$ cat src/rtl/sample_sched_if.sv
// Triangle-in / sample-out bundle for the sample scheduler.
// master drives triangles and stall, slave produces samples.
interface sample_sched_if #(
   parameter int SIGFIG = 24,
   parameter int VERTS  = 3,
   parameter int AXIS   = 3,
   parameter int COLORS = 3
);
   logic signed [SIGFIG-1:0] tri_R13S [VERTS][AXIS];
   logic        [SIGFIG-1:0] color_R13U [COLORS];
   logic signed [SIGFIG-1:0] box_R13S [2][2];
   logic        [SIGFIG-1:0] step_R13U;
   logic                     validTri_R13H;
   logic                     stall_R14H;
   logic                     halt_RnnnnH;
   logic signed [SIGFIG-1:0] tri_R14S [VERTS][AXIS];
   logic        [SIGFIG-1:0] color_R14U [COLORS];
   logic signed [SIGFIG-1:0] sample_R14S [2];
   logic                     validSamp_R14H;
   logic                     triDone_R14H;

   modport master (
      output tri_R13S, color_R13U, box_R13S, step_R13U,
      output validTri_R13H, stall_R14H,
      input  halt_RnnnnH, tri_R14S, color_R14U,
      input  sample_R14S, validSamp_R14H, triDone_R14H
   );

   modport slave (
      input  tri_R13S, color_R13U, box_R13S, step_R13U,
      input  validTri_R13H, stall_R14H,
      output halt_RnnnnH, tri_R14S, color_R14U,
      output sample_R14S, validSamp_R14H, triDone_R14H
   );
endinterface

$ cat src/rtl/sample_sched.sv
// Walks a triangle's bounding box in raster order, one sample per
// accepted cycle, holding upstream until the last sample is taken.
module sample_sched #(
   parameter int SIGFIG = 24,
   parameter int RADIX  = 10,
   parameter int VERTS  = 3,
   parameter int AXIS   = 3,
   parameter int COLORS = 3
) (
   input logic           clk,
   input logic           rst,
   sample_sched_if.slave bus
);
   if (RADIX >= SIGFIG) begin : g_bad_radix
      $error("RADIX must leave integer bits in SIGFIG");
   end

   typedef enum logic {IDLE, TEST} state_e;
   typedef logic signed [SIGFIG-1:0] coord_t;
   typedef logic signed [SIGFIG:0]   wide_t;

   state_e            state_q;
   coord_t            tri_q [VERTS][AXIS];
   logic [SIGFIG-1:0] color_q [COLORS];
   coord_t            llx_q;
   coord_t            urx_q;
   coord_t            ury_q;
   coord_t            sx_q;
   coord_t            sy_q;
   logic [SIGFIG-1:0] step_q;
   logic              valid_q;
   logic              halt_q;
   logic              done_q;

   wide_t nx;
   wide_t ny;
   wide_t urx_w;
   wide_t ury_w;
   logic  box_ok;

   // One extra bit keeps the step sum from wrapping near the max coord
   assign nx    = {sx_q[SIGFIG-1], sx_q} + {1'b0, step_q};
   assign ny    = {sy_q[SIGFIG-1], sy_q} + {1'b0, step_q};
   assign urx_w = {urx_q[SIGFIG-1], urx_q};
   assign ury_w = {ury_q[SIGFIG-1], ury_q};

   assign box_ok = (bus.box_R13S[1][0] >= bus.box_R13S[0][0]) &&
                   (bus.box_R13S[1][1] >= bus.box_R13S[0][1]);

   always_ff @(posedge clk or negedge rst) begin
      if (!rst) begin
         state_q <= IDLE;
         tri_q   <= '{default: '0};
         color_q <= '{default: '0};
         llx_q   <= '0;
         urx_q   <= '0;
         ury_q   <= '0;
         sx_q    <= '0;
         sy_q    <= '0;
         step_q  <= '0;
         valid_q <= 1'b0;
         halt_q  <= 1'b0;
         done_q  <= 1'b0;
      end else begin
         done_q <= 1'b0;
         unique case (state_q)
            IDLE: begin
               if (bus.validTri_R13H) begin
                  if (box_ok) begin
                     tri_q   <= bus.tri_R13S;
                     color_q <= bus.color_R13U;
                     llx_q   <= bus.box_R13S[0][0];
                     urx_q   <= bus.box_R13S[1][0];
                     ury_q   <= bus.box_R13S[1][1];
                     step_q  <= bus.step_R13U;
                     sx_q    <= bus.box_R13S[0][0];
                     sy_q    <= bus.box_R13S[0][1];
                     valid_q <= 1'b1;
                     halt_q  <= 1'b1;
                     state_q <= TEST;
                  end else begin
                     done_q <= 1'b1;
                  end
               end
            end
            TEST: begin
               if (!bus.stall_R14H) begin
                  if (nx <= urx_w) begin
                     sx_q <= nx[SIGFIG-1:0];
                  end else if (ny <= ury_w) begin
                     sx_q <= llx_q;
                     sy_q <= ny[SIGFIG-1:0];
                  end else begin
                     valid_q <= 1'b0;
                     halt_q  <= 1'b0;
                     done_q  <= 1'b1;
                     state_q <= IDLE;
                  end
               end
            end
         endcase
      end
   end

   assign bus.tri_R14S       = tri_q;
   assign bus.color_R14U     = color_q;
   assign bus.sample_R14S[0] = sx_q;
   assign bus.sample_R14S[1] = sy_q;
   assign bus.validSamp_R14H = valid_q;
   assign bus.halt_RnnnnH    = halt_q;
   assign bus.triDone_R14H   = done_q;
endmodule

$ cat src/flat_wrapper.sv
// flat-port wrapper written by rule: the top's interface ports become plain ports
module sample_sched_flat 
#(
   parameter int SIGFIG = 24,
   parameter int RADIX  = 10,
   parameter int VERTS  = 3,
   parameter int AXIS   = 3,
   parameter int COLORS = 3
)
  (clk, rst, bus_tri_R13S, bus_color_R13U, bus_box_R13S, bus_step_R13U, bus_validTri_R13H, bus_stall_R14H, bus_halt_RnnnnH, bus_tri_R14S, bus_color_R14U, bus_sample_R14S, bus_validSamp_R14H, bus_triDone_R14H);
  sample_sched_if #(.SIGFIG(SIGFIG), .VERTS(VERTS), .AXIS(AXIS), .COLORS(COLORS)) bus_i ();
  input logic clk;
  input logic rst;
  input wire logic [$bits(bus_i.tri_R13S)-1:0] bus_tri_R13S;
  input wire logic [$bits(bus_i.color_R13U)-1:0] bus_color_R13U;
  input wire logic [$bits(bus_i.box_R13S)-1:0] bus_box_R13S;
  input wire logic [$bits(bus_i.step_R13U)-1:0] bus_step_R13U;
  input wire logic [$bits(bus_i.validTri_R13H)-1:0] bus_validTri_R13H;
  input wire logic [$bits(bus_i.stall_R14H)-1:0] bus_stall_R14H;
  output wire logic [$bits(bus_i.halt_RnnnnH)-1:0] bus_halt_RnnnnH;
  output wire logic [$bits(bus_i.tri_R14S)-1:0] bus_tri_R14S;
  output wire logic [$bits(bus_i.color_R14U)-1:0] bus_color_R14U;
  output wire logic [$bits(bus_i.sample_R14S)-1:0] bus_sample_R14S;
  output wire logic [$bits(bus_i.validSamp_R14H)-1:0] bus_validSamp_R14H;
  output wire logic [$bits(bus_i.triDone_R14H)-1:0] bus_triDone_R14H;
  assign bus_i.tri_R13S = {>>{bus_tri_R13S}};
  assign bus_i.color_R13U = {>>{bus_color_R13U}};
  assign bus_i.box_R13S = {>>{bus_box_R13S}};
  assign bus_i.step_R13U = bus_step_R13U;
  assign bus_i.validTri_R13H = bus_validTri_R13H;
  assign bus_i.stall_R14H = bus_stall_R14H;
  assign bus_halt_RnnnnH = bus_i.halt_RnnnnH;
  assign bus_tri_R14S = {>>{bus_i.tri_R14S}};
  assign bus_color_R14U = {>>{bus_i.color_R14U}};
  assign bus_sample_R14S = {>>{bus_i.sample_R14S}};
  assign bus_validSamp_R14H = bus_i.validSamp_R14H;
  assign bus_triDone_R14H = bus_i.triDone_R14H;
  sample_sched #(.SIGFIG(SIGFIG), .RADIX(RADIX), .VERTS(VERTS), .AXIS(AXIS), .COLORS(COLORS)) u_core (.clk(clk), .rst(rst), .bus(bus_i));
endmodule
$ cat config.mk
export PLATFORM = asap7
export DESIGN_NAME = sample_sched_flat
export DESIGN_NICKNAME = d
export VERILOG_FILES = /design/src/rtl/sample_sched_if.sv /design/src/rtl/sample_sched.sv /design/src/flat_wrapper.sv
export SDC_FILE = /design/constraint.sdc
export NUM_CORES = 1
export LEC_CHECK = 0
export ABC_AREA = 1
export BUFFER_PORTS_ARGS = -buffer_cell BUFx2_ASAP7_75t_R
export CAP_MARGIN = 20
export CORE_MARGIN = 2
export CORE_UTILIZATION = 60
export CORNER = TC
export CTS_CLUSTER_SIZE = 40
export DETAILED_ROUTE_END_ITERATION = 8
export HOLD_SLACK_MARGIN = 15.0
export PLACE_DENSITY = 0.88
export SYNTH_ARGS = -nofsm -noshare
export SYNTH_HDL_FRONTEND = slang
export SYNTH_SLANG_ARGS = --single-unit
export TNS_END_PERCENT = 30
$ cat constraint.sdc
# times in ps, capacitances in fF
create_clock -name clk -period 1725 [get_ports clk]
set_input_delay 431.25 -clock clk [delete_from_list [all_inputs] [get_ports clk]]
set_output_delay 431.25 -clock clk [all_outputs]
set_load 2 [all_outputs]
$ cat asap7_excerpts/config.mk
# Excerpt of asap7/config.mk
# A value set with ?= is a default, which the design's own settings replace.
export DONT_USE_CELLS          = *x1p*_ASAP7* *xp*_ASAP7*
export DONT_USE_CELLS          += SDF* ICG*
export IO_PLACER_H             ?= M4
export IO_PLACER_V             ?= M5
export PLACE_DENSITY ?= 0.60
export MIN_ROUTING_LAYER       ?= M2
export MIN_CLK_ROUTING_LAYER   ?= M4
export MAX_ROUTING_LAYER       ?= M7
$ cat asap7_excerpts/tech.lef
# Excerpt of asap7/lef/asap7_tech_1x_201209.lef
LAYER M2
  TYPE ROUTING ;
  DIRECTION HORIZONTAL ;
  WIDTH 0.018 ;
  PITCH 0.045 0.036 ;
END M2
LAYER M3
  TYPE ROUTING ;
  DIRECTION VERTICAL ;
  PITCH 0.036 ;
  WIDTH 0.018 ;
END M3
LAYER M4
  TYPE ROUTING ;
  DIRECTION HORIZONTAL ;
  PITCH 0.048 ;
  WIDTH 0.024 ;
END M4
LAYER M5
  TYPE ROUTING ;
  DIRECTION VERTICAL ;
  PITCH 0.048 ;
  WIDTH 0.024 ;
END M5
LAYER M6
  TYPE ROUTING ;
  DIRECTION HORIZONTAL ;
  PITCH 0.064 ;
  WIDTH 0.032 ;
END M6
LAYER M7
  TYPE ROUTING ;
  DIRECTION VERTICAL ;
  PITCH 0.064 ;
  WIDTH 0.032 ;
  TYPE ROUTING ;
  DIRECTION VERTICAL ;
END M7
# Excerpt of asap7/lef/asap7sc7p5t_28_R_1x_220121a.lef
SITE asap7sc7p5t
  CLASS CORE ;
  SIZE 0.054 BY 0.270 ;
END asap7sc7p5t
$ cat asap7_excerpts/setRC.tcl
# Excerpt of asap7/setRC.tcl
# Resistance in kohm and capacitance in fF, per um of wire. Final timing uses extracted values instead.
set_layer_rc -layer M2 -resistance 4.62311E-02 -capacitance 1.84542E-01
set_layer_rc -layer M3 -resistance 3.63251E-02 -capacitance 1.53955E-01
set_layer_rc -layer M4 -resistance 2.03083E-02 -capacitance 1.89434E-01
set_layer_rc -layer M5 -resistance 1.93005E-02 -capacitance 1.71593E-01
set_layer_rc -layer M6 -resistance 1.18619E-02 -capacitance 1.76146E-01
set_layer_rc -layer M7 -resistance 1.25311E-02 -capacitance 1.47030E-01
set_wire_rc -signal -resistance 3.23151E-02 -capacitance 1.73323E-01
set_wire_rc -clock -resistance 5.13971E-02 -capacitance 1.44549E-01
$ cat asap7_excerpts/cells.lib
/* Excerpt of the cell library that the flow read, with its values unchanged. It holds, for a
   selection of cell families, the type with the most instances after synthesis of the first run. It
   also covers part of the worst setup path after layout of the first run. Some of that path's arcs
   have their delay table, with only the index points near the path's slews and loads. Of an arc's
   conditions, only those that set its delay on the path are kept. The other tables are samples, cut
   to their first index points. All files have the units and conditions of the first. Everything
   else is left out. */
/* asap7/lib/NLDM/asap7sc7p5t_AO_RVT_TT_nldm_211120.lib.gz */
library (asap7sc7p5t_AO_RVT_TT_nldm_211120) {
  delay_model : table_lookup;
  capacitive_load_unit (1,ff);
  leakage_power_unit : "1pW";
  time_unit : "1ps";
  voltage_unit : "1V";
  nom_temperature : 25;
  nom_voltage : 0.7;
  operating_conditions (PVT_0P7V_25C) {
    process : 1;
    temperature : 25;
    voltage : 0.7;
  }
  power_lut_template (power_template_7x7_x1) {
    variable_1 : input_transition_time;
    variable_2 : total_output_net_capacitance;
  }
  cell (AO21x1_ASAP7_75t_R) {
    area : 0.08748;
    leakage_power () {
      value : 121.333;
    }
    pin (Y) {
      direction : output;
      function : "(A1 * A2) + (B)";
      internal_power () {
        related_pin : "B";
        when : "(!A1 * !A2)";
        rise_power (power_template_7x7_x1) {
          index_1 ("5, 10");
          index_2 ("0.72, 1.44, 2.88");
          values ( \
            "0.101072, 0.105126, 0.108445", \
            "0.096912, 0.100737, 0.104178" \
          );
        }
      }
    }
    pin (A1) {
      direction : input;
      capacitance : 0.556025;
      rise_capacitance : 0.556025;
      fall_capacitance : 0.547479;
    }
    pin (A2) {
      direction : input;
      capacitance : 0.57002;
      rise_capacitance : 0.57002;
      fall_capacitance : 0.56961;
    }
    pin (B) {
      direction : input;
      capacitance : 0.570737;
      rise_capacitance : 0.56451;
      fall_capacitance : 0.570737;
    }
  }
}
/* asap7/lib/NLDM/asap7sc7p5t_INVBUF_RVT_TT_nldm_220122.lib.gz */
library (asap7sc7p5t_INVBUF_RVT_TT_nldm_211120) {
  lu_table_template (delay_template_7x7_x1) {
    variable_1 : input_net_transition;
    variable_2 : total_output_net_capacitance;
  }
  cell (BUFx2_ASAP7_75t_R) {
    area : 0.0729;
    pin (Y) {
      direction : output;
      function : "A";
      timing () {
        related_pin : "A";
        timing_sense : positive_unate;
        timing_type : combinational;
        cell_fall (delay_template_7x7_x1) {
          index_1 ("5, 10, 20");
          index_2 ("1.44, 2.88");
          values ( \
            "18.469, 21.5177", \
            "20.1543, 23.2247", \
            "23.8343, 26.8191" \
          );
        }
      }
    }
    pin (A) {
      direction : input;
      capacitance : 0.534279;
      rise_capacitance : 0.534279;
      fall_capacitance : 0.53423;
    }
  }
  cell (INVx1_ASAP7_75t_R) {
    area : 0.04374;
    leakage_power () {
      value : 51.1588;
    }
    pin (Y) {
      direction : output;
      function : "!A";
    }
    pin (A) {
      direction : input;
      capacitance : 0.619928;
      rise_capacitance : 0.619928;
      fall_capacitance : 0.619647;
    }
  }
}
/* asap7/lib/NLDM/asap7sc7p5t_OA_RVT_TT_nldm_211120.lib.gz */
library (asap7sc7p5t_OA_RVT_TT_nldm_211120) {
  lu_table_template (delay_template_7x7_x1) {
    variable_1 : input_net_transition;
    variable_2 : total_output_net_capacitance;
  }
  cell (OAI21x1_ASAP7_75t_R) {
    area : 0.11664;
    pin (Y) {
      direction : output;
      function : "(!A1 * !A2) + (!B)";
      timing () {
        related_pin : "B";
        timing_sense : negative_unate;
        timing_type : combinational;
        when : "(!A1 * A2)";
        cell_fall (delay_template_7x7_x1) {
          index_1 ("5, 10, 20");
          index_2 ("0.72, 1.44, 2.88");
          values ( \
            "8.22744, 10.3949, 14.5718", \
            "9.81541, 11.8825, 16.1018", \
            "12.418, 15.0063, 19.373" \
          );
        }
      }
    }
    pin (A1) {
      direction : input;
      capacitance : 1.1124;
      rise_capacitance : 1.1124;
      fall_capacitance : 1.09705;
    }
    pin (A2) {
      direction : input;
      capacitance : 0.952497;
      rise_capacitance : 0.952497;
      fall_capacitance : 0.952422;
    }
    pin (B) {
      direction : input;
      capacitance : 1.25069;
      rise_capacitance : 1.24855;
      fall_capacitance : 1.25069;
    }
  }
}
/* asap7/lib/NLDM/asap7sc7p5t_SIMPLE_RVT_TT_nldm_211120.lib.gz */
library (asap7sc7p5t_SIMPLE_RVT_TT_nldm_211120) {
  lu_table_template (delay_template_7x7_x1) {
    variable_1 : input_net_transition;
    variable_2 : total_output_net_capacitance;
  }
  power_lut_template (power_template_7x7_x1) {
    variable_1 : input_transition_time;
    variable_2 : total_output_net_capacitance;
  }
  cell (AND2x2_ASAP7_75t_R) {
    area : 0.08748;
    pin (Y) {
      direction : output;
      function : "(A * B)";
      timing () {
        related_pin : "B";
        timing_sense : positive_unate;
        timing_type : combinational;
        cell_fall (delay_template_7x7_x1) {
          index_1 ("10, 20");
          index_2 ("1.44, 2.88");
          values ( \
            "20.6979, 23.8095", \
            "24.3725, 27.4639" \
          );
        }
      }
    }
    pin (A) {
      direction : input;
      capacitance : 0.483326;
      rise_capacitance : 0.483326;
      fall_capacitance : 0.470103;
    }
    pin (B) {
      direction : input;
      capacitance : 0.526322;
      rise_capacitance : 0.526025;
      fall_capacitance : 0.526322;
    }
  }
  cell (NAND2x1_ASAP7_75t_R) {
    area : 0.08748;
    pin (Y) {
      direction : output;
      function : "(!A) + (!B)";
      timing () {
        related_pin : "B";
        timing_sense : negative_unate;
        timing_type : combinational;
        cell_fall (delay_template_7x7_x1) {
          index_1 ("10, 20, 40");
          index_2 ("1.44, 2.88, 5.76");
          values ( \
            "10.2745, 14.4145, 22.6994", \
            "13.1088, 17.7457, 25.9856", \
            "16.8992, 23.1671, 32.7547" \
          );
        }
      }
    }
    pin (A) {
      direction : input;
      capacitance : 0.990183;
      rise_capacitance : 0.990183;
      fall_capacitance : 0.953971;
    }
    pin (B) {
      direction : input;
      capacitance : 0.990331;
      rise_capacitance : 0.988843;
      fall_capacitance : 0.990331;
    }
  }
  cell (NOR2x1_ASAP7_75t_R) {
    area : 0.08748;
    leakage_power () {
      value : 82.0628;
    }
    pin (Y) {
      direction : output;
      function : "(!A * !B)";
      internal_power () {
        related_pin : "B";
        rise_power (power_template_7x7_x1) {
          index_1 ("5, 10, 20");
          index_2 ("0.72, 1.44");
          values ( \
            "0.228081, 0.232551", \
            "0.22085, 0.227728", \
            "0.215885, 0.21955" \
          );
        }
      }
    }
    pin (A) {
      direction : input;
      capacitance : 1.00136;
      rise_capacitance : 0.963743;
      fall_capacitance : 1.00136;
    }
    pin (B) {
      direction : input;
      capacitance : 1.01718;
      rise_capacitance : 1.01718;
      fall_capacitance : 1.01471;
    }
  }
  cell (NOR2x2_ASAP7_75t_R) {
    area : 0.1458;
    pin (Y) {
      direction : output;
      function : "(!A * !B)";
      timing () {
        related_pin : "B";
        timing_sense : negative_unate;
        timing_type : combinational;
        cell_rise (delay_template_7x7_x1) {
          index_1 ("20, 40");
          index_2 ("23.04, 46.08");
          values ( \
            "55.6265, 100.49", \
            "62.1807, 107.256" \
          );
        }
      }
    }
    pin (A) {
      direction : input;
      capacitance : 1.93079;
      rise_capacitance : 1.86264;
      fall_capacitance : 1.93079;
    }
    pin (B) {
      direction : input;
      capacitance : 2.05083;
      rise_capacitance : 2.05083;
      fall_capacitance : 2.04352;
    }
  }
}
Use of the excerpt's cells after synthesis of the first run.
Instances and area: INVx1 (count 612, area of all instances 26.769 um2); NOR2x1 (count 605, area of all instances 52.925 um2); AO21x1 (count 441, area of all instances 38.579 um2); NAND2x1 (count 247, area of all instances 21.608 um2); OAI21x1 (count 238, area of all instances 27.760 um2); BUFx2 (count 117, area of all instances 8.529 um2); AND2x2 (count 46, area of all instances 4.024 um2); NOR2x2 (count 6, area of all instances 0.875 um2); types not in the excerpt (28) (count 943, area of all instances 229.358 um2); total (count 3255, area of all instances 410.427 um2).

Cell delays on the worst setup path of the routed design of the first run. Extracted parasitics: loads include the wires, and delays are computed at the effective capacitance, not at the whole load.

Kind: in2reg. Arrival at the input port: 431.2 ps.

Arc by arc: BUFx2 (timing arc A to Y, edge in and out fall to fall, input wire delay 0.1 ps, slew at the input 0.4 ps, load capacitance 2.39 fF, arc delay 18.9 ps, arrival at the output 450.3 ps); INVx1 (timing arc A to Y, edge in and out fall to rise, input wire delay 0.1 ps, slew at the input 13.0 ps, load capacitance 1.17 fF, arc delay 11.5 ps, arrival at the output 461.9 ps); NOR2x1 (timing arc B to Y, edge in and out rise to fall, input wire delay 0.1 ps, slew at the input 14.1 ps, load capacitance 1.80 fF, arc delay 14.1 ps, arrival at the output 476.1 ps); OR4x1 (timing arc C to Y, edge in and out fall to fall, input wire delay 0.1 ps, slew at the input 18.2 ps, load capacitance 2.05 fF, arc delay 45.4 ps, arrival at the output 521.6 ps); INVx1 (timing arc A to Y, edge in and out fall to rise, input wire delay 0.3 ps, slew at the input 24.0 ps, load capacitance 0.47 fF, arc delay 11.0 ps, arrival at the output 532.9 ps); OA211x2 (timing arc B to Y, edge in and out rise to rise, input wire delay 0.0 ps, slew at the input 11.4 ps, load capacitance 2.29 fF, arc delay 30.7 ps, arrival at the output 563.6 ps); AND3x1 (timing arc A to Y, edge in and out rise to rise, input wire delay 0.5 ps, slew at the input 18.3 ps, load capacitance 1.60 fF, arc delay 30.0 ps, arrival at the output 594.2 ps); AND4x1 (timing arc A to Y, edge in and out rise to rise, input wire delay 0.1 ps, slew at the input 20.3 ps, load capacitance 1.32 fF, arc delay 33.7 ps, arrival at the output 627.9 ps); OAI21x1 (timing arc B to Y, edge in and out rise to fall, input wire delay 0.1 ps, slew at the input 20.0 ps, load capacitance 0.59 fF, arc delay 11.9 ps, arrival at the output 640.0 ps); AND2x2 (timing arc B to Y, edge in and out fall to fall, input wire delay 0.0 ps, slew at the input 12.3 ps, load capacitance 2.58 fF, arc delay 23.7 ps, arrival at the output 663.8 ps); OAI21x1 (timing arc B to Y, edge in and out fall to rise, input wire delay 0.6 ps, slew at the input 14.4 ps, load capacitance 1.09 fF, arc delay 9.6 ps, arrival at the output 674.0 ps); NAND2x1 (timing arc B to Y, edge in and out rise to fall, input wire delay 0.1 ps, slew at the input 21.6 ps, load capacitance 2.73 fF, arc delay 17.6 ps, arrival at the output 691.7 ps); NOR2x2 (timing arc B to Y, edge in and out fall to rise, input wire delay 0.2 ps, slew at the input 22.9 ps, load capacitance 26.12 fF, arc delay 60.3 ps, arrival at the output 752.2 ps); BUFx3 (timing arc A to Y, edge in and out rise to rise, input wire delay 1.0 ps, slew at the input 124.8 ps, load capacitance 43.66 fF, arc delay 86.8 ps, arrival at the output 840.0 ps); BUFx3 (timing arc A to Y, edge in and out rise to rise, input wire delay 17.7 ps, slew at the input 154.5 ps, load capacitance 69.55 fF, arc delay 122.6 ps, arrival at the output 980.3 ps); NOR2x1 (timing arc B to Y, edge in and out rise to fall, input wire delay 28.4 ps, slew at the input 242.5 ps, load capacitance 0.89 fF, arc delay 34.0 ps, arrival at the output 1042.7 ps); AO21x1 (timing arc B to Y, edge in and out fall to fall, input wire delay 0.1 ps, slew at the input 40.6 ps, load capacitance 0.61 fF, arc delay 28.5 ps, arrival at the output 1071.3 ps).

Data arrival time: 1071.4 ps. Data required time: 1812.5 ps. Slack: 741.2 ps.

==> results of run 1 <==
[logic make-up after synthesis]
logic type | count (synthesis)
XOR/XNOR | 111
flip-flops | 435
AND/OR/NAND/NOR | 1002
AO/OA/AOI/OAI | 922
buffers and inverters | 766
other | 1
adder cells (fa/ha/maj) | 18
[critical path: stages]
cell	delay (ps)
BUFx2	19
INVx1	11
NOR2x1	14
OR4x1	45
INVx1	11
OA211x2	31
AND3x1	30
AND4x1	34
OAI21x1	12
AND2x2	24
OAI21x1	10
NAND2x1	18
NOR2x2	60
BUFx3	87
BUFx3	123
NOR2x1	34
AO21x1	29
[routing by layer]
layer  vias up  share of wire  routed length, um  GRT usage
M6          12         0.0082                 99     0.0113
M1       11800              -                  -          -
M7           -         0.0024                 29    0.00314
M4         577           0.20               2430      0.117
M3        2619           0.43               5190      0.281
M2       16600           0.26               3190      0.287
M5          26          0.099               1210     0.0855
[cell usage in the layout (no fill, tap or decap), types with 42 or more instances in the layout]
master / instances
OAI21x1: 238
AOI21x1: 181
BUFx2: 751
AO21x1: 441
INVx1: 611
XNOR2x2: 42
TIEHIx1: 435
AND2x2: 46
DFFASRHQNx1: 435
NOR2x1: 604
NAND2x1: 247
XOR2x2: 67
[report_power, final]
| part | internal, uW | switching, uW | total, uW |
|---|---|---|---|
| logic | 680 | 970 | 1650 |
| registers | 510 | 167 | 676 |
| clock network | 119 | 114 | 233 |
[per-stage QoR]
step                      cell area [um2]  hold WS (ps)  total power, uW  setup WS (ps)
after global placement                482          61.2             2300            672
after CTS                             493          60.6             2560            765
after floorplan                       429          56.2             2010            881
after global routing                  494          63.1             2650            729
after detailed placement              482          60.2             2320            665
final                                 494          61.2             2560            741
[layout make-up]
| cell class | count | area, um2 | share of cell area |
|---|---|---|---|
| clock buffer | 36 | 9.48 | 0.0192 |
| clock inverter | 10 | 1.52 | 0.00307 |
| inverter | 620 | 27.3 | 0.0552 |
| multi-input combinational | 2053 | 207 | 0.419 |
| sequential | 435 | 165 | 0.334 |
| tap | 241 | 7.03 | 0.0142 |
| tie | 435 | 19.0 | 0.0385 |
| timing repair buffer | 773 | 57.5 | 0.116 |
[registers in the layout, indices dropped and copies added (netlist names)]
name and flops:
u_core.bus.tri_R14S 216, u_core.bus.color_R14U 72, u_core.llx_q 24, u_core.step_q 24, u_core.sx_q 24, u_core.sy_q 24
u_core.urx_q 24, u_core.ury_q 24, u_core.bus.triDone_R14H 1, u_core.bus.validSamp_R14H 1, u_core.state_q 1
[worst paths after layout]
kind                       cells past startpoint                 startpoint                         to  slack, ps
max in group asynchronous                      3                        rst   u_core.bus.tri_R14S[204]       1054
min in group asynchronous                      1                        rst             u_core.sy_q[6]        338
min reg2reg                                    1  u_core.bus.validSamp_R14H  u_core.bus.validSamp_R14H         61
max                                           17           bus_box_R13S[22]           u_core.llx_q[12]        741
min                                            1  u_core.bus.validSamp_R14H  u_core.bus.validSamp_R14H         61
max reg2reg                                   23           u_core.step_q[1]            u_core.sy_q[19]        876
==> results.toml, run 1 <==
[yosys]
synth_top_area_cell = "DFFASRHQNx1"
synthTopCellsByCount = "INVx1 (612), NOR2x1 (605), AO21x1 (441)"
avgSynthCellArea_um2 = 0.126
synth_top_area_share = 0.402
ys_seq_elements = 435
synthFlopType = "DFFASRHQNx1"
synthAdderAreaFrac = 0.00611
yosys.cell_types.count = 36
seq_area_frac_synth = 0.402
syn-instance-count = 3255
synth_xor_area_frac = 0.0434
async_flop_share = 1.00
synth.area.top_cells = "DFFASRHQNx1 (40%), NOR2x1 (13%), AO21x1 (9.4%)"
synth_compound_area_frac = 0.231
ys_warn_count = 1
synthSimpleGateAreaFrac = 0.224
synth_comb_area_leader = "compound AO/OA/AOI/OAI gates"
synth_most_common_cell = "INVx1"
syn_area_um2 = 410

[cts]
cts_resized = 0
cts.sinks = 435
cts_tree = "done"
clock_path_buffers = 3
htree_levels = 1
hold_buffers = 0
clock_latency_ps = 107
clkSlewWorstSetupHoldPaths_ps = 18
numCtsBuffers = 25
cts_root_buffer = "BUFx8"
postCtsSetupRepairBufs = 0

[die]
floorplan.initialDensity = 0.607
die_area_um2 = 909
pin_count = 751
rows = 96
coreArea_um2 = 676
die_w_um = 30.2
die_h_um = 30.2

[placed_design]
gp_congestion = 0.634
port_buffers = 750
dp.cells = 4556
hpwl_um = 10100

[timing]
tightest_slew_ps = 351
finalClockSkew_ps = 16.0
max_freq_mhz = 1020
rsz0062_at_grt = "false"
drv_slew = 21
finalCritPeriodShare = 0.570
slew_headroom = -0.0954
hold_viol_final = 0
post-route-min-period_ps = 984
tns_ps = 0
setup_viol = 0

[route]
detail_route.drc_violations = 0
drt-pass1-iter-count = 5
wirelength_um = 12100
dr_total_vias = 31600
avgRoutedWirePerCell_um = 2.64
drt-vias-per-instance = 6.87
ant_nets = 0
drt_iter0_markers = 901

[setup_path]
path_class = "in2reg"
endpoint_kind = "register"
cp-start-kind = "input port"
worstPathRequired_ps = 1813
cp.arrival_ps = 1071
crit_path_max_fanout = 77

[global_routing]
grt_pass1_vias = 29100
grt_max_degree = 164
gr-total-overflow = 0
grt_usage = 0.156
grt_pass1_wl_um = 17400

[layout]
post-route-util = 0.730
diodes = 0
fin_nets = 4757
stdcell_count = 4603
syn_to_final_growth_pct = 20.3
drive_above_1_share = 0.244
fillerInstances = 3471

[pwr]
vdd_ir_drop_max_mv = 2.83
p_leak_uw = 0.316
p_per_area_nw_per_um2 = 5190

[run_status]
violations = "max-slew violations"
status = "complete, but fails checks"

[flow_run]
maxCapViolCount = 0

[hold_path]
worstHoldPathType = "reg2reg"
Note: power is estimated with default switching activity, not from simulation.
==> inputs of run 2 (changes only) <==
CORE_UTILIZATION = 56   (was 60)
PLACE_DENSITY = 0.83   (was 0.88)
clock period = 960 ps   (was 1725 ps; I/O delays follow)
==> run 2 against run 1 <==
Effect of this change:
- the flow still finishes with violations (max-slew violations)
- sequential power increased by 80%
- final cell count increased by 0.13%
- critical path depth increased by 4
- final area about the same
- die area increased by 6.2%
- largest cell class unchanged
- largest power group unchanged
- highest routed layer unchanged
==> results.toml, run 2 (same netlist as run 1, synthesis figures left out) <==
[layout]
final_area_um2 = 493
largest_reg_flops = 216
syn_to_final_growth_pct = 20.2
drive_above_1_share = 0.244
fin_nets = 4757
stdcell_count = 4609
mostFrequentLayoutCells = "BUFx2 (752), INVx1 (611), NOR2x1 (604)"
final_common_cell = "BUFx2"
diodes = 0

[timing]
setup_viol = 0
tns_ps = 0
post-route-min-period_ps = 766
max_freq_mhz = 1310
finalCritPeriodShare = 0.798
tightest_slew_ps = 349
hold_viol_final = 0
slew_headroom = -0.0903
rsz0062_at_grt = "false"
finalClockSkew_ps = 12.1
drv_slew = 51

[die]
die_area_um2 = 965
die_w_um = 31.1
rows = 99
pin_count = 751
die_h_um = 31.1
coreArea_um2 = 722
floorplan.initialDensity = 0.569

[setup_path]
cp.arrival_ps = 834
max_stage_delay_ps = 96
crit_buf_inv = 5
endpoint_kind = "register"
crit_path_max_fanout = 26
crit_family = "buffers and inverters"
path_class = "reg2reg"
worstPathRequired_ps = 1027
cpMostUsedCell = "OAI21x1"
cp-start-kind = "register"
path_cells = "INVx1, FAx1, INVx1, NAND2x1, AOI21x1, AOI21x1, OAI21x1, XOR2x2, XOR2x2, NAND2x1, NOR2x1, INVx2, NOR2x2, NAND2x1, AOI21x1, OAI21x1, BUFx3, AO21x1, OAI21x1, BUFx3, OAI21x1"
slowest_stage = "DFFASRHQNx1"

[flow_run]
maxCapViolCount = 0

[pwr]
power_frac_comb = 0.646
switching_share = 0.488
p_per_area_nw_per_um2 = 9300
p_leak_uw = 0.316
vdd_ir_drop_max_mv = 5.40
internal_power_uw = 2350
finalPower_uw = 4590
p_seq_frac = 0.265
p_switching_uw = 2240
p_clk_frac = 0.089

[route]
drt-vias-per-instance = 6.82
drt_iter0_markers = 769
drt-pass1-iter-count = 4
dr_total_vias = 31400
avgRoutedWirePerCell_um = 2.65
detail_route.drc_violations = 0
wirelength_um = 12200
ant_nets = 0

[global_routing]
grt_usage = 0.147
grt_max_degree = 123
gr-total-overflow = 0
grt_pass1_wl_um = 17600
grt_pass1_vias = 29100

[cts]
cts.sinks = 435
hold_buffers = 0
clkSlewWorstSetupHoldPaths_ps = 18
cts_resized = 0
htree_levels = 1
clock_path_buffers = 3
postCtsSetupRepairBufs = 0
numCtsBuffers = 25
clock_latency_ps = 100
cts_tree = "done"
cts_root_buffer = "BUFx8"

[hold_path]
worstHoldPathType = "reg2reg"

[run_status]
status = "complete, but fails checks"
violations = "max-slew violations"

[placed_design]
dp.cells = 4564
gp_congestion = 0.625
hpwl_um = 10200
port_buffers = 750
place_area_um2 = 483
-- run 2: cell count changes in the layout (fill, tap and decap cells not counted) --
cell / change
BUFx2: +1
BUFx24: -1
INVx8: -1
INVx5: +1
BUFx10: +1
INVx6: +1
CKINVDCx5p33: -1
CKINVDCx16: -1
BUFx6f: +5
INVx3: -1
BUFx3: -5
-- run 2: final cells by class --
class	instances	area (um2)
repair buffers	773	57.5
inverters	620	27.3
well taps	248	7.23
fillers	3953	228
clock buffers	37	9.55
multi-input cells	2053	207
tie cells	435	19.0
flip-flops and latches	435	165
clock inverters	8	0.758
-- run 2: worst paths after layout --
path	startpoint	end	slack, ps	depth (start not counted)
hold reg to reg	u_core.bus.validSamp_R14H	u_core.bus.validSamp_R14H	64	1
hold / removal	u_core.bus.validSamp_R14H	u_core.bus.validSamp_R14H	64	1
max in group asynchronous	rst	u_core.bus.tri_R14S[2]	601	2
min in group asynchronous	rst	u_core.sy_q[5]	150	1
setup / recovery	u_core.step_q[1]	u_core.sx_q[0]	194	21
setup reg to reg	u_core.step_q[1]	u_core.sx_q[0]	194	21
-- run 2: metrics by stage --
step	worst slack (ps)	hold slack [ps]	util
2_1_floorplan	307	56.2	-
3_3_place_gp	206	64.2	0.669
5_1_grt	171	64.9	0.683
4_1_cts	212	64.3	0.683
6_report	194	64.0	0.683
3_5_place_dp	200	63.6	0.669
-- run 2: worst register-to-register path: stages, from the launching register on --
cell and delay [ps]:
DFFASRHQNx1 96, INVx1 52, FAx1 59, INVx1 28
NAND2x1 21, AOI21x1 17, AOI21x1 22, OAI21x1 19
XOR2x2 44, XOR2x2 31, NAND2x1 17, NOR2x1 21
INVx2 18, NOR2x2 16, NAND2x1 15, AOI21x1 16
OAI21x1 22, BUFx3 59, AO21x1 46, OAI21x1 14
BUFx3 45, OAI21x1 62
-- run 2: per-layer routing --
layer | track usage | part of all wire | wire length, um | up-vias
M5 | 0.0849 | 0.10 | 1250 | 26
M3 | 0.261 | 0.42 | 5160 | 2397
M6 | 0.0101 | 0.0074 | 91 | 18
M1 | - | - | - | 11800
M7 | 0.00449 | 0.0036 | 44 | -
M2 | 0.272 | 0.28 | 3370 | 16700
M4 | 0.109 | 0.19 | 2310 | 535
-- run 2: power by group through the flow --
stage	Sequential, uW	Clock (uW)	Combinational, uW
finish	1220	410	2960
global route	1230	425	3100
CTS	1210	410	2970
detailed placement	1220	0	2960
global placement	1220	0	2930
floorplan	1130	0	2480
==> inputs of run 3 (changes only) <==
CORE_UTILIZATION = 50   (was 56)
PLACE_DENSITY = 0.79   (was 0.83)
clock period = 620 ps   (was 960 ps; I/O delays follow)
==> run 3 against run 2 <==
Effect of this change:
- highest routed layer is now M6
- hold slack got worse by 6.5 ps
- core utilization decreased by 6.3 points
- non-clock buffer count grew 69
- power rose by 58%
- flip-flop and latch count stayed put
- final area is 1.9% higher
- register-to-register slack lost 180 ps
- first-iteration DRC count grew 3.6%
- the flow now finishes without violations
==> results.toml, run 3 (same netlist as run 1, synthesis figures left out) <==
[route]
drt-pass1-iter-count = 4
ant_nets = 0
detail_route.drc_violations = 0
wirelength_um = 12300
drt-vias-per-instance = 6.80
dr_wl_m3_um = 5350
dr_total_vias = 31900
drt_iter0_markers = 797
m4_wirelength_um = 2350
avgRoutedWirePerCell_um = 2.62
routedLengthm2_um = 3510

[pwr]
p_clk_frac = 0.090
p_seq_frac = 0.252
vdd_ir_drop_max_mv = 9.53
p_per_area_nw_per_um2 = 14400
p_leak_uw = 0.331
switching_share = 0.484
internal_power_uw = 3730
power_frac_comb = 0.658
p_switching_uw = 3500

[placed_design]
gp_congestion = 0.624
port_buffers = 750
place_area_um2 = 489
hpwl_um = 10300

[layout]
final_area_um2 = 503
fin_nets = 4827
diodes = 0
drive_above_1_share = 0.256
post-route-util = 0.621
syn_to_final_growth_pct = 22.5
largest_reg_flops = 216
final_common_cell = "BUFx2"
mostFrequentLayoutCells = "BUFx2 (750), INVx1 (610), NOR2x1 (604)"

[setup_path]
max_stage_delay_ps = 89
crit_family = "compound AO/OA/AOI/OAI gates"
crit_buf_inv = 2
cp.arrival_ps = 681
path_cells = "NOR2x1, OAI21x1, INVx1, AOI21x1, NOR2x1, OA21x2, OR3x1, OAI21x1, NOR2x1, NAND2x2, NOR2x2, NAND2x1, AOI21x1, OAI21x1, AO21x2, OAI21x1, BUFx10, OAI21x1"
slowest_stage = "DFFASRHQNx1"
cpMostUsedCell = "OAI21x1"
cp-start-kind = "register"
endpoint_kind = "register"
crit_path_max_fanout = 24
worstPathRequired_ps = 692
path_class = "reg2reg"

[die]
rows = 105
die_h_um = 32.7
floorplan.initialDensity = 0.507
coreArea_um2 = 810
pin_count = 751
die_w_um = 32.7
die_area_um2 = 1070

[timing]
finalCritPeriodShare = 0.982
finalClockSkew_ps = 14.8
slew_headroom = 0.207
hold_viol_final = 0
post-route-min-period_ps = 609
drv_slew = 0
setup_viol = 0
tightest_slew_ps = 254
max_freq_mhz = 1640

[cts]
numCtsBuffers = 26
clock_latency_ps = 106
cts_root_buffer = "BUFx8"
cts.sinks = 435
clkSlewWorstSetupHoldPaths_ps = 17
htree_levels = 1
cts_tree = "done"
clock_path_buffers = 3

[run_status]
status = "finished, final reports clean"

[global_routing]
grt_pass1_vias = 29300
grt_max_degree = 94
grt_pass1_wl_um = 17700
gr-total-overflow = 0
grt_usage = 0.133

[hold_path]
worstHoldPathType = "in2async"

[flow_run]
maxCapViolCount = 0
run 3: cell count changes in the layout (fill, tap and decap cells not counted), sizes merged:
cell | before | now
BUF | 810 | 876
INV | 628 | 632
CKINVDC | 0 | 2
run 3: area by class of cell:
cell class                 count  area (um2)
sequential                   435         165
tap                          263        7.67
multi-input combinational   2053         207
inverter                     620        27.3
timing repair buffer         842        65.5
tie                          435        19.0
fill                        4453         307
clock inverter                14        1.74
clock buffer                  34        9.40
run 3: power by group through the flow:
stage / clock, uW / sequential (uW) / combinational (uW)
2_1_floorplan: 0 / 1750 / 3830
3_5_place_dp: 0 / 1850 / 4680
6_report: 652 / 1820 / 4750
3_3_place_gp: 0 / 1850 / 4640
5_1_grt: 679 / 1850 / 4970
4_1_cts: 653 / 1830 / 4700
run 3: what timing repair did:
| item | 4_1_cts | 5_1_grt |
|---|---|---|
| cloned | 0 | 0 |
| gates resized for setup | 0 | 8 |
| setup endpoints to repair | 8 | 45 |
| hold buffers | 0 | 0 |
| pin swaps | 0 | 8 |
| setup buffers | 2 | 19 |
run 3: worst paths after layout:
| kind | slack (ps) | endpoint | startpoint | cells past startpoint |
|---|---|---|---|---|
| max in group asynchronous | 344 | u_core.bus.tri_R14S[68] | rst | 2 |
| worst min register to register | 62 | u_core.bus.validSamp_R14H | u_core.bus.validSamp_R14H | 1 |
| min in group clk | 62 | u_core.bus.validSamp_R14H | u_core.bus.validSamp_R14H | 1 |
| worst max-delay path | 11 | u_core.sx_q[2] | u_core.step_q[3] | 18 |
| worst max register to register | 11 | u_core.sx_q[2] | u_core.step_q[3] | 18 |
| worst min-delay path | 57 | u_core.sy_q[8] | rst | 1 |
run 3: through the flow:
step                cells  hold WS, ps  setup slack, ps  setup TNS (ps)  total power [uW]
finish               4696         57.5             10.9               0              7230
global route         4696         56.0            -2.57           -7.58              7500
CTS                  4677         61.2             2.21               0              7190
detailed placement   4627         60.6           -0.279          -0.279              6530
global placement     4627         61.3             6.24               0              6490
floorplan            3689         56.2             6.71               0              5580
run 3: layer usage:
layer,global-route usage,up-vias,share of wire
M1,-,11900,-
M2,0.248,17100,0.29
M3,0.245,2320,0.44
M4,0.103,521,0.19
M5,0.0690,12,0.087
M6,0.000571,0,0.00016
M7,0,-,0
run 3: worst register-to-register path, delay by kind of cell (launching register included):
| kind | cells | stage delay (ps) |
|---|---|---|
| flops | 1 | 89 |
| buf+inv | 2 | 65 |
| simple gates | 7 | 181 |
| compound gates | 9 | 246 |
